===== config.mk =====
export PLATFORM = ihp-sg13g2
export DESIGN_NAME = regfile_wb_arbiter
export DESIGN_NICKNAME = d
export VERILOG_FILES = /design/src/rtl/regfile_pkg.sv /design/src/rtl/wb_rr_arbiter.sv /design/src/rtl/regfile_wb_arbiter.sv
export SDC_FILE = /design/constraint.sdc
export NUM_CORES = 1
export LEC_CHECK = 0
export BUFFER_PORTS_ARGS = -buffer_cell sg13g2_buf_4
export CAP_MARGIN = 20
export CORE_ASPECT_RATIO = 0.8
export CORE_MARGIN = 20
export CORE_UTILIZATION = 49
export DETAILED_ROUTE_END_ITERATION = 6
export PLACE_DENSITY = 0.93
export SLEW_MARGIN = 25
export SYNTH_ARGS = -nofsm -noshare
export SYNTH_HDL_FRONTEND = slang
export SYNTH_HIERARCHICAL = 1
export SYNTH_SLANG_ARGS = --single-unit

===== constraint.sdc =====
create_clock -name clk -period 1.2 [get_ports clk]
set_clock_uncertainty 0.05 [all_clocks]
set_input_delay 0.12 -clock clk [delete_from_list [all_inputs] [get_ports clk]]
set_output_delay 0.12 -clock clk [all_outputs]
set_load 0.01 [all_outputs]

===== src/rtl/regfile_pkg.sv =====
// regfile_pkg: shared register-file write-back constants
package regfile_pkg;
    localparam int ADDR_W     = 5;
    localparam int DATA_W     = 32;
    localparam int NUM_REQ    = 3;
    localparam int NUM_REGS   = 32;
    localparam int REQ_ALU    = 0;
    localparam int REQ_LOAD   = 1;
    localparam int REQ_MULDIV = 2;
endpackage


===== src/rtl/wb_rr_arbiter.sv =====
// wb_rr_arbiter: one-hot write-back grant; round-robin under WB_ROUND_ROBIN_EN, else lowest index wins
module wb_rr_arbiter
    import regfile_pkg::*;
#(
    parameter int N = NUM_REQ
) (
    input  logic         clk,
    input  logic         rst_n,
    input  logic [N-1:0] req_valid,
    output logic [N-1:0] grant
);
`ifdef WB_ROUND_ROBIN_EN
    localparam int PW = (N > 1) ? $clog2(N) : 1;
    logic [PW-1:0] ptr_q, ptr_d, idx;
    // Walk from the farthest candidate back to the pointer so the nearest valid wins.
    always_comb begin
        grant = '0;
        ptr_d = ptr_q;
        idx   = '0;
        for (int k = N - 1; k >= 0; k--) begin
            idx = PW'((int'(ptr_q) + k) % N);
            if (req_valid[idx]) begin
                grant      = '0;
                grant[idx] = 1'b1;
                ptr_d      = PW'((int'(ptr_q) + k + 1) % N);
            end
        end
    end
    always_ff @(posedge clk or negedge rst_n) begin
        if (!rst_n) ptr_q <= '0;
        else        ptr_q <= ptr_d;
    end
`else
    logic unused_clk_rst;
    assign unused_clk_rst = &{1'b0, clk, rst_n};
    always_comb begin
        grant = '0;
        for (int k = N - 1; k >= 0; k--) begin
            if (req_valid[k]) begin
                grant    = '0;
                grant[k] = 1'b1;
            end
        end
    end
`endif
endmodule


===== src/rtl/regfile_wb_arbiter.sv =====
// regfile_wb_arbiter: arbitrated register-file write port plus busy scoreboard; WB_ROUND_ROBIN_EN selects round-robin
module regfile_wb_arbiter
    import regfile_pkg::*;
(
    input  logic                      clk,
    input  logic                      rst_n,
    input  logic [NUM_REQ-1:0]        req_valid,
    output logic [NUM_REQ-1:0]        req_ready,
    input  logic [NUM_REQ*ADDR_W-1:0] req_addr,
    input  logic [NUM_REQ*DATA_W-1:0] req_data,
    input  logic                      alloc_en,
    input  logic [ADDR_W-1:0]         alloc_addr,
    input  logic                      flush,
    output logic                      wr_en,
    output logic [ADDR_W-1:0]         wr_addr,
    output logic [DATA_W-1:0]         wr_data,
    output logic [NUM_REGS-1:0]       busy
);
    logic [NUM_REQ-1:0]  grant;
    logic [ADDR_W-1:0]   sel_addr, wr_addr_d, wr_addr_q;
    logic [DATA_W-1:0]   sel_data, wr_data_d, wr_data_q;
    logic                wr_en_d, wr_en_q;
    logic [NUM_REGS-1:0] busy_d, busy_q;

    wb_rr_arbiter #(.N(NUM_REQ)) u_arb (
        .clk       (clk),
        .rst_n     (rst_n),
        .req_valid (req_valid),
        .grant     (grant)
    );

    assign req_ready = grant;
    assign wr_en     = wr_en_q;
    assign wr_addr   = wr_addr_q;
    assign wr_data   = wr_data_q;
    assign busy      = busy_q;

    // Allocation is applied last so a same-edge set beats both the write-back clear and flush.
    always_comb begin
        sel_addr = '0;
        sel_data = '0;
        for (int i = 0; i < NUM_REQ; i++) begin
            if (grant[i]) begin
                sel_addr = req_addr[i*ADDR_W +: ADDR_W];
                sel_data = req_data[i*DATA_W +: DATA_W];
            end
        end
        wr_en_d   = |grant && sel_addr != '0;
        wr_addr_d = |grant ? sel_addr : wr_addr_q;
        wr_data_d = |grant ? sel_data : wr_data_q;
        busy_d    = flush ? '0 : busy_q;
        if (wr_en_q)  busy_d[wr_addr_q]  = 1'b0;
        if (alloc_en) busy_d[alloc_addr] = 1'b1;
        busy_d[0] = 1'b0;
    end

    always_ff @(posedge clk or negedge rst_n) begin
        if (!rst_n) begin
            wr_en_q   <= 1'b0;
            wr_addr_q <= '0;
            wr_data_q <= '0;
            busy_q    <= '0;
        end else begin
            wr_en_q   <= wr_en_d;
            wr_addr_q <= wr_addr_d;
            wr_data_q <= wr_data_d;
            busy_q    <= busy_d;
        end
    end
endmodule


# Word level (Yosys, flattened, before mapping)
# Index checks and enable logic that the tools add are counted.
[classes]
order_cmp = 4
muxes = 16
n_bitwise = 3
n_reduce_logical = 5
[ops]
columns = ["cell", "count"]
rows = [
  ["$mux W32", 6],
  ["$and A32 B32 Y32", 1],
  ["$not A32 Y32", 1],
  ["$or A32 B32 Y32", 1],
  ["$mux W5", 3],
  ["$lt A5 B6 Y1 const B", 2],
  ["$demux W1 S5", 2],
  ["$ge A5 B1 Y1 const B", 2],
  ["$mux W3", 3],
  ["$reduce_bool A5 Y1", 1],
  ["$logic_and A1 B1 Y1", 3],
  ["$reduce_or A3 Y1", 1],
  ["$mux W1", 2],
]
[totals]
ff_bits = 69
in_bits = 123
output_inout_bits = 73
word_cells = 32

# Depth between registers and ports, before layout
# Gate-level depths: netlist of the first run.
[depth]
depth_word = 9
mapped_depth = 8
depth_no_buf = 6

# Cells and area by module
# The synthesis of the first run kept the hierarchy.
[by_module_without_submodules]
columns = ["module", "instances", "cells_per_inst", "area_each_um2", "seq_area_each_um2"]
rows = [
  ["regfile_wb_arbiter", 1, 415, 6753.0, 3380.2],
  ["wb_rr_arbiter", 1, 4, 43.5, 0.0],
]

# Worst setup path before layout of the first run
# OpenSTA, ideal clock, no wires.
[synth_timing]
path_type = "input port to flip-flop"
from = "input req_valid[1]"
to = "register wr_en_q, in the netlist wr_en"
setup_ps = 123
t_arrival_ps = 760
t_required_ps = 1027
path_slack_ps = 267
cell_stages = 6
n_path_buf = 2
path_cell_list = "nor3_2 > buf_8 > buf_8 > a22oi_1 > nor4_1 > nand2b_1"
[synth_via]
elab_chain_len = 7
word_cells_on_any_way = 8
classes_between = "mux: 5; reduce/logical: 3"
[synth_rtl]
columns = ["item", "line", "source"]
rows = [
  ["from (decl)", "regfile_wb_arbiter.sv:7", "input logic [NUM_REQ-1:0] req_valid,"],
  ["$mux W3 (*) (2 in a row)", "wb_rr_arbiter.sv:39", "if (req_valid[k]) begin"],
  ["$mux W5 (3 in a row)", "regfile_wb_arbiter.sv:43", "if (grant[i]) begin"],
  ["$reduce_bool A5 Y1", "regfile_wb_arbiter.sv:48", "wr_en_d = |grant && sel_addr != '0;"],
  ["$logic_and A1 B1 Y1 (*)", "regfile_wb_arbiter.sv:48", ""],
  ["net wr_en_d", "regfile_wb_arbiter.sv:22", "logic wr_en_d, wr_en_q;"],
  ["to (signal assigned)", "regfile_wb_arbiter.sv:64", "wr_en_q <= wr_en_d;"],
  ["to (decl)", "regfile_wb_arbiter.sv:22", ""],
]
# The timed path passes the listed nets; every way through them passes the cells marked *.
# A chain may end at the register's enable or synchronous reset.

# Worst setup path after layout of the first run
[layout_timing]
from = "input req_valid[1]"
to = "register wr_data_q[24], in the netlist wr_data[24]"
[layout_via]
elab_chain_len = 5
word_cells_on_any_way = 6
classes_between = "mux: 5; reduce/logical: 1"
[layout_rtl]
columns = ["item", "line", "source"]
rows = [
  ["$mux W3 (*) (2 in a row)", "wb_rr_arbiter.sv:39", ""],
  ["$mux W32 (3 in a row)", "regfile_wb_arbiter.sv:43", ""],
  ["to (signal assigned)", "regfile_wb_arbiter.sv:66", "wr_data_q <= wr_data_d;"],
  ["to (decl)", "regfile_wb_arbiter.sv:21", "logic [DATA_W-1:0] sel_data, wr_data_d, wr_data_q;"],
]
# Every way passes the cells marked *; elsewhere a longest branch is shown, timed or not.

==> reports/results.ini, run 1 <==
[outcome]
status=finished, violations left
violations=fanout limit

[hold_path]
hold_path_class=primary input to register

[global_routing]
antenna_found_initial=0
overflow=0
grt-busiest-layer=Metal2
grt_start_max_net_pins=17
grt_use_metal2_pct=37.22
grt_pass1_wl_um=35730
gr-usage-metal3_pct=16.41
metal4_usage_pct=1.077
globalRouteTotalUtil_pct=13.09
grt_pass1_vias=4550

[critical_path]
crit_path_start_kind=primary input
critPathMaxStageDelay_ns=0.39
crit_buf_inv=4
reg2reg_slack_ns=0.14
critical_path_class=primary input to register
endpoint_kind=register
crit_slowest_cell=dlygate4sd3_1
cp.required_ns=1.36
crit_chain=buf_4 -> nor2b_2 -> buf_8 -> buf_1 -> nand2b_1 -> o21ai_1 -> a21oi_1 -> dlygate4sd3_1
cp_max_fo=8
cp.arrival_ns=1.33
cp_top_family=buffers and inverters

[power_and_ir_drop]
clockPowerShare_pct=26.9
power.share.switching_pct=20.04
p_sw_w=0.001262
p_leak_nw=267.6
combPwrFrac_pct=19.4
vdd_drop_max_uv=5256
power_density_nw_per_um2=557.7
internal_power_w=0.005037
seqPwrFrac_pct=53.6

[timing]
hold_slack_ns=0.02733
final_hold_viol_count=0
slew_headroom_pct=87.62
drv_fanout=1
tightestPinTransition_ns=0.3104
rsz0062_at_grt=false
final_max_slew_viol_count=0
fin_tns_setup_ns=0
finalSetupViolations=0
min_period_over_period_pct=96.98
period_needed_ns=1.164
max_clock_freq_ghz=0.8593

[cells_and_area]
final_cells=738
antenna_cells=0
final_layout_size_suffix_gt1_share_pct=32.52
nets=852
areaGrowthSynthToFinish_pct=66.20

[synth]
yosysTopAreaCell=dfrbpq_1
syn_inst=419
yosys_warnings=4
synth_nets=542
yosys.area_share.simple_pct=19.33
synth_flop_cell=dfrbpq_1
ys_seq_area_share_pct=49.73
synth.most_common_cell=o21ai_1
synth_commonest_cells=o21ai_1, nand2b_1, dfrbpq_1
synth_compound_area_share_pct=23.57
synth_comb_area_leader=compound AO/OA/AOI/OAI gates
synth_mux_area_share_pct=0
synth_xor_area_share_pct=0
netlist.area_leader.share_pct=49.73
synth_cell_types=26
netlist_area_um2=6797
synth_area_per_cell_um2=16.22
ys_ff_latch=69
yosys-top-cells-area=dfrbpq_1, o21ai_1, nand2b_1, nor2b_1, a21oi_1

[detailed_routing]
vias_per_cell=6.430
wl_um=24820
post-route-drc-count=0
ant_nets=0
vias=4745
drt_first_pass_iters=4
wire_per_inst_um=33.63
drt-initial-drc-count=485

[clock_tree]
clock-sinks=69
h-tree-depth=4
cts_tree=done
cts_buffers=17
cts_setup_buffers=0
clkTransAtPathRegs_ns=0.03
cts_root_buf=buf_4
cts.path.max_buffers=2
clk_latency_ns=0.33

[die]
nWellTaps=0
core-area_um2=13370
die_area_um2=24950
ioPinCount=196
die_h_um=145.3
die_x_um=171.7
start_util_pct=50.82
placementRows=27

[placed_design]
place_inst=639
dp_hpwl_um=17160
port_buffers=194
gp_congestion=0.6213

[job]
maxCapViolations=0

## per-stage QoR
stage / utilization, % / total power, W / area (um2) / worst slack, ns
global route: 84.47 / 0.006486 / 11300 / 0.008821
floorplan: - / 0.003767 / 6797 / 0.2674
detailed placement: 72.11 / 0.004359 / 9644 / 0.03760
global placement: 72.11 / 0.004323 / 9644 / 0.1342
CTS: 83.67 / 0.006231 / 11190 / 0.02095
finish: 84.47 / 0.006300 / 11300 / 0.03621
## logic make-up (layout without fill, tap and decap cells)
kind of cell,after synthesis,after routing
other,1,1
buffers and inverters,36,355
and+or+nand+nor,140,140
DFF,69,69
AOI/OAI and AO/OA,173,173
## worst register-to-register path, stage by stage (launching register included)
cell,delay [ns]
dfrbpq_1,0.23
nor2b_1,0.18
nand2b_2,0.20
o21ai_1,0.20
o21ai_1,0.08
## registers in the layout, summed over array words and instances, names as in the netlist
| signal | flops |
|---|---|
| busy | 31 |
| wr_en | 1 |
| wr_addr | 5 |
| wr_data | 32 |
## routing by layer
metal	vias up	routed length [um]
Metal1	2125	-
Metal2	2297	13830
Metal5	-	42
Metal4	9	2123
Metal3	314	8822
## path summary, 6_finish.rpt
kind	start	to	cells past startpoint
worst max-delay path	req_valid[1]	wr_data[24]	8
worst min-delay path	req_data[22]	wr_data[22]	3
worst max register to register	wr_en	busy[20]	4
worst min register to register	wr_data[21]	wr_data[21]	2
max in group asynchronous	rst_n	wr_addr[3]	4
min in group asynchronous	rst_n	busy[8]	2
## power by group through the flow
stage / Clock [W] / Sequential, W / Combinational (W)
2_1_floorplan: 0 / 0.00341 / 0.000357
3_3_place_gp: 0 / 0.00339 / 0.000931
3_5_place_dp: 0 / 0.00339 / 0.000965
4_1_cts: 0.00170 / 0.00337 / 0.00116
5_1_grt: 0.00181 / 0.00339 / 0.00129
6_report: 0.00170 / 0.00338 / 0.00122
## cell type report
class	count	area, um2
timing repair buffer	321	4505
multi-input combinational	313	2918
sequential	69	3380
tie	1	7.258
clock inverter	11	59.88
inverter	6	34.47
fill	427	2077
clock buffer	17	391.9
## layout by cell type (no fill, tap or decap)
cell type and n:
buf_4 200, o21ai_1 127, nand2b_1 72, dlygate4sd3_1 71, dfrbpq_1 69, nor2b_1 37
a21oi_1 35, buf_1 35, buf_8 20, inv_1 16, buf_2 12, nand3b_1 9
nand2_1 8, a22oi_1 5, a21o_1 5, nand3_1 4, nor2_1 3, nor3_2 2
nand2_2 1, nand2b_2 1, a21oi_2 1, nor4_1 1, or3_2 1, tielo 1
nor2b_2 1, inv_2 1
## timing repair
| item | CTS | global route |
|---|---|---|
| hold endpoints to repair | 49 | 4 |
| gates resized for setup | 0 | 13 |
| hold buffers | 67 | 4 |
| setup endpoints to repair | 0 | 17 |
(Power assumes the default switching activity.)
==> inputs of run 2 (changes only) <==
--- a/config.mk
+++ b/config.mk
@@ -12,6 +12,7 @@
 export CORE_UTILIZATION = 49
 export DETAILED_ROUTE_END_ITERATION = 6
 export PLACE_DENSITY = 0.93
+export RECOVER_POWER = 25
 export SLEW_MARGIN = 25
 export SYNTH_ARGS = -nofsm -noshare
 export SYNTH_HDL_FRONTEND = slang
==> reports/results.ini, run 2 (synthesized netlist as in run 1, its figures left out) <==
[critical_path]
endpoint_kind=register
critPathMaxStageDelay_ns=0.41  ; +0.02 ns
startpoint=req_valid[2]
crit_chain=buf_4 -> inv_2 -> nor3_2 -> buf_4 -> buf_2 -> buf_4 -> nand2b_1 -> o21ai_1 -> a21oi_1 -> dlygate4sd3_1
r2r-end=busy[5]
crit_buf_inv=6  ; +2
cp_max_fo=8  ; unchanged
cp.required_ns=1.36  ; about the same
r2r.worst_path.cells=4  ; unchanged
crit_path_start_kind=primary input
r2r_start=wr_en
crit_slowest_cell=dlygate4sd3_1
cp_common_cell=buf_4
cp_top_family=buffers and inverters
reg2reg_slack_ns=0.15  ; about the same
cp.arrival_ns=1.32  ; about the same
critical_path_class=primary input to register

[placed_design]
port_buffers=194  ; unchanged
gp_congestion=0.6213  ; unchanged
dp_hpwl_um=17160  ; unchanged
place_inst=639  ; unchanged

[die]
ioPinCount=196  ; unchanged
die_h_um=145.3  ; unchanged
start_util_pct=50.82  ; unchanged
die_x_um=171.7  ; unchanged
placementRows=27  ; unchanged
die_area_um2=24950  ; unchanged
nWellTaps=0  ; unchanged
core-area_um2=13370  ; unchanged

[cells_and_area]
final_layout_size_suffix_gt1_share_pct=31.57  ; -0.95 points
ff_latch_area_um2=3380  ; unchanged
final_cells=738  ; unchanged
layout_common_cells=buf_4, o21ai_1, nand2b_1
fill_cells=435  ; +1.9%
areaGrowthSynthToFinish_pct=65.56
multi_input_area_um2=2908  ; -0.31%
nets=852  ; unchanged
final_common_cell=buf_4
antenna_cells=0  ; unchanged
largest_reg_flops=32  ; unchanged

[clock_tree]
clock-sinks=69  ; unchanged
cts_buffers=17  ; unchanged
clkTransAtPathRegs_ns=0.03  ; about the same
cts_root_buf=buf_4
h-tree-depth=4  ; unchanged
cts.path.max_buffers=2  ; unchanged
cts_tree=done
clk_latency_ns=0.33  ; about the same

[timing]
final_max_slew_viol_count=0  ; unchanged
tightestPinTransition_ns=0.3586  ; +0.04819 ns
period_needed_ns=1.164  ; +0.0001108 ns
finalSetupViolations=0  ; unchanged
final_hold_viol_count=0  ; unchanged
slew_headroom_pct=85.70  ; -1.9 points
min_period_over_period_pct=96.99  ; about the same
rsz0062_at_grt=false
drv_fanout=1  ; unchanged
max_clock_freq_ghz=0.8592  ; about the same
fin_tns_setup_ns=0  ; unchanged

[detailed_routing]
vias=4733  ; -0.25%
vias_per_cell=6.413  ; -0.25%
wl_metal2_um=13730  ; -0.71%
wl_metal3_um=8835  ; +0.15%
wl_metal4_um=2168  ; +2.1%
drt_first_pass_iters=5  ; +1
post-route-drc-count=0  ; unchanged
drt-initial-drc-count=475  ; -2.1%
wl_um=24760  ; -0.22%
ant_nets=0  ; unchanged
wire_per_inst_um=33.55  ; -0.22%

[power_and_ir_drop]
vdd_drop_max_uv=5807  ; +10%
p_leak_nw=268.3  ; +0.24%
power_density_nw_per_um2=559.6  ; +0.33%

[global_routing]
antenna_found_initial=0  ; unchanged
grt_pass1_vias=4550  ; unchanged
grt_start_max_net_pins=17  ; unchanged
grt_pass1_wl_um=35730  ; unchanged
overflow=0  ; unchanged
globalRouteTotalUtil_pct=13.09  ; unchanged

[outcome]
violations=fanout limit
status=finished, violations left

[hold_path]
min_to=wr_data[22]
hp-start=req_data[22]
hold_path_class=primary input to register
hold_path_depth=3  ; unchanged

[job]
maxCapViolations=0  ; unchanged

==> run 2: what timing repair did <==
action / CTS / global route
hold endpoints to repair: 49 / 4
setup buffers: 0 / 0
endpoints found under the setup margin: 0 / 17
hold buffers: 67 / 4
gates resized for setup: 0 / 13
==> run 2: tightest hold or removal path: cells and delay by family <==
family	cells	cell delay [ns]
compound gates	2	0.20
buf+inv	1	0.06
==> run 2: worst max path at each step <==
stage / to / depth (start not counted) / slack [ns]
3_5_place_dp: wr_data[9] / 8 / 0.04
5_1_grt: wr_data[23] / 8 / 0.009
6_report: wr_data[6] / 10 / 0.04
2_1_floorplan: wr_en / 6 / 0.27
4_1_cts: wr_data[9] / 9 / 0.02
3_3_place_gp: wr_data[5] / 8 / 0.13
==> run 2: metal layers <==
metal	share of wire [%]	track usage [%]	vias to the layer above
Metal1	-	-	2125
Metal2	55	37.22	2285
Metal3	36	16.41	317
Metal4	8.8	1.077	6
Metal5	0.11	0	-
==> run 2: stage by stage <==
stage / power (W) / area, um2 / hold slack [ns] / setup WS, ns / utilization [%]
3_3_place_gp: 0.004323 / 9644 / 0.2689 / 0.1342 / 72.11
4_1_cts: 0.006231 / 11190 / 0.0006883 / 0.02095 / 83.67
5_1_grt: 0.006479 / 11250 / 0.001508 / 0.009030 / 84.14
6_report: 0.006297 / 11250 / 0.02812 / 0.03610 / 84.14
2_1_floorplan: 0.003767 / 6797 / 0.1670 / 0.2674 / -
3_5_place_dp: 0.004359 / 9644 / 0.2749 / 0.03760 / 72.11
==> run 2: power by group <==
part           switching [W]  total (W)  internal, W
Clock               0.000671    0.00170      0.00103
Combinational       0.000495    0.00122     0.000721
Sequential         0.0000994    0.00338      0.00328
==> run 2: final cells by class <==
class	count	area share, %
Timing Repair Buffer	321	39.73
Inverter	6	0.3064
Tie cell	1	0.06450
Sequential cell	69	30.04
Multi-Input combinational cell	313	25.85
Clock buffer	17	3.483
Clock inverter	11	0.5321
==> inputs of run 3 (changes only) <==
--- a/config.mk
+++ b/config.mk
@@ -9,9 +9,9 @@
 export CAP_MARGIN = 20
 export CORE_ASPECT_RATIO = 0.8
 export CORE_MARGIN = 20
-export CORE_UTILIZATION = 49
+export CORE_UTILIZATION = 25
 export DETAILED_ROUTE_END_ITERATION = 6
-export PLACE_DENSITY = 0.93
+export PLACE_DENSITY = 0.57
 export RECOVER_POWER = 25
 export SLEW_MARGIN = 25
 export SYNTH_ARGS = -nofsm -noshare
==> reports/results.ini, run 3 (synthesized netlist as in run 1, its figures left out) <==
[outcome]
status=finished, violations left
violations=fanout limit

[global_routing]
antenna_found_initial=0  ; unchanged
globalRouteTotalUtil_pct=6.944  ; -6.1 points
grt_pass1_wl_um=32830  ; -8.1%
overflow=0  ; unchanged
grt_start_max_net_pins=17  ; unchanged
grt_pass1_vias=4460  ; -2.0%

[detailed_routing]
wire_per_inst_um=30.47  ; -9.2%
post-route-drc-count=0  ; unchanged
drt_first_pass_iters=4  ; -1
vias=3987  ; -16%
ant_nets=0  ; unchanged
wl_metal4_um=290  ; -87%
wl_metal3_um=9953  ; +13%
wl_metal2_um=11570  ; -16%
vias_per_cell=5.568  ; -13%
wl_um=21820  ; -12%
drt-initial-drc-count=166  ; -65%

[clock_tree]
h-tree-depth=4  ; unchanged
cts_root_buf=buf_8
cts_tree=done
clock-sinks=69  ; unchanged
clkTransAtPathRegs_ns=0.03  ; about the same
cts_buffers=17  ; unchanged
clk_latency_ns=0.30  ; -0.03 ns
cts.path.max_buffers=2  ; unchanged

[placed_design]
pre_cts_ws_ns=0.06991  ; +0.03232 ns
gp_congestion=0.6250  ; +0.60%
dp_hpwl_um=17940  ; +4.6%
place_inst=644  ; +0.78%
port_buffers=194  ; unchanged

[timing]
fin_tns_setup_ns=0  ; unchanged
fin_ws_ns=0.06754  ; +0.03144 ns
slew_headroom_pct=89.18  ; +3.5 points
drv_fanout=1  ; unchanged
tightestPinTransition_ns=0.2712  ; -0.08739 ns
finalSetupViolations=0  ; unchanged
max_clock_freq_ghz=0.8830  ; +2.8%
final_hold_viol_count=0  ; unchanged
final_max_slew_viol_count=0  ; unchanged
rsz0062_at_grt=false
min_period_over_period_pct=94.37  ; -2.6 points
hold_slack_ns=0.01608  ; -0.01204 ns
period_needed_ns=1.132  ; -0.03144 ns

[cells_and_area]
fill_cells=1618  ; +270%
antenna_cells=0  ; unchanged
layout_common_cells=buf_4, o21ai_1, nand2b_1
nets=830  ; -2.6%
largest_reg_flops=32  ; unchanged
final_cells=716  ; -3.0%
final_common_cell=buf_4
final_layout_size_suffix_gt1_share_pct=32.96  ; +1.4 points
areaGrowthSynthToFinish_pct=65.38

[die]
ioPinCount=196  ; unchanged
die_h_um=187.5  ; +29%
die_x_um=224.3  ; +31%
nWellTaps=0  ; unchanged
die_area_um2=42060  ; +69%
core-area_um2=26410  ; +97%
placementRows=38  ; +41%
start_util_pct=25.74  ; -25 points

[power_and_ir_drop]
total_power_w=0.007340  ; +17%
power_density_nw_per_um2=653.0  ; +17%
vdd_drop_max_uv=6035  ; +3.9%
p_leak_nw=1056  ; +290%

[critical_path]
reg2reg_slack_ns=0.19  ; +0.04 ns
cp_max_fo=8  ; unchanged
r2r_start=wr_en
crit_path_start_kind=primary input
cp.required_ns=1.33  ; -0.03 ns
endpoint_kind=register
r2r.worst_path.cells=4  ; unchanged
r2r-end=busy[5]
critical_path_class=primary input to register
cp.arrival_ns=1.26  ; -0.06 ns

[hold_path]
hp-start=req_data[94]
hold_path_depth=4  ; +1
min_to=wr_data[30]
hold_path_class=primary input to register

[job]
maxCapViolations=0  ; unchanged

[run 3: cell count changes in the layout (fill, tap and decap cells not counted)]
cell | previous run | this run
buf_4 | 198 | 194
nor3_2 | 1 | 2
buf_16 | 0 | 16
buf_1 | 40 | 45
dlygate4sd3_1 | 71 | 42
buf_2 | 10 | 11
buf_8 | 19 | 8
nor3_1 | 1 | 0
[run 3: metrics by stage]
stage / area [um2] / utilization [%]
after floorplan: 6797 / -
final: 11240 / 42.57
after detailed placement: 9778 / 37.03
after global routing: 11240 / 42.57
after global placement: 9778 / 37.03
after CTS: 11270 / 42.69
[run 3: worst max-delay path by stage]
stage,from,endpoint
after floorplan,req_valid[1],wr_en
after global placement,req_valid[2],wr_data[2]
after detailed placement,req_valid[2],wr_data[1]
after CTS,req_valid[2],wr_data[6]
after global routing,rst_n,wr_data[8]
final,req_valid[1],wr_data[18]
[run 3: final cells by class]
cell class / count / area, um2 / area share (%)
sequential: 69 / 3380 / 30.07
multi-input combinational: 313 / 2916 / 25.94
timing repair buffer: 299 / 4093 / 36.42
tie: 1 / 7.258 / 0.06457
clock inverter: 11 / 59.88 / 0.5327
clock buffer: 17 / 749.3 / 6.667
inverter: 6 / 34.47 / 0.3067
[run 3: critical path, stage by stage]
cell and delay, ns:
buf_4 0.07, nor2b_2 0.13, nand2b_1 0.09, buf_4 0.11, buf_1 0.17, o21ai_1 0.10, a21oi_1 0.09, dlygate4sd3_1 0.38
[run 3: report_power, final]
part           internal, W  total, W  switching [W]
registers          0.00328   0.00338      0.0000987
logic             0.000662   0.00110       0.000439
clock network      0.00202   0.00286       0.000835
[run 3: routing by layer]
metal	vias to the layer above	track usage, %	share of wire (%)
Metal1	2079	-	-
Metal2	1839	16.53	53
Metal3	69	11.70	46
Metal4	0	0.03109	1.3
Metal5	-	0	0
[run 3: what timing repair did]
item	4_1_cts	5_1_grt
setup buffers	0	2
setup endpoints to repair	0	6
hold buffers	42	0
gates resized for setup	0	3
endpoints found under the hold margin	31	0
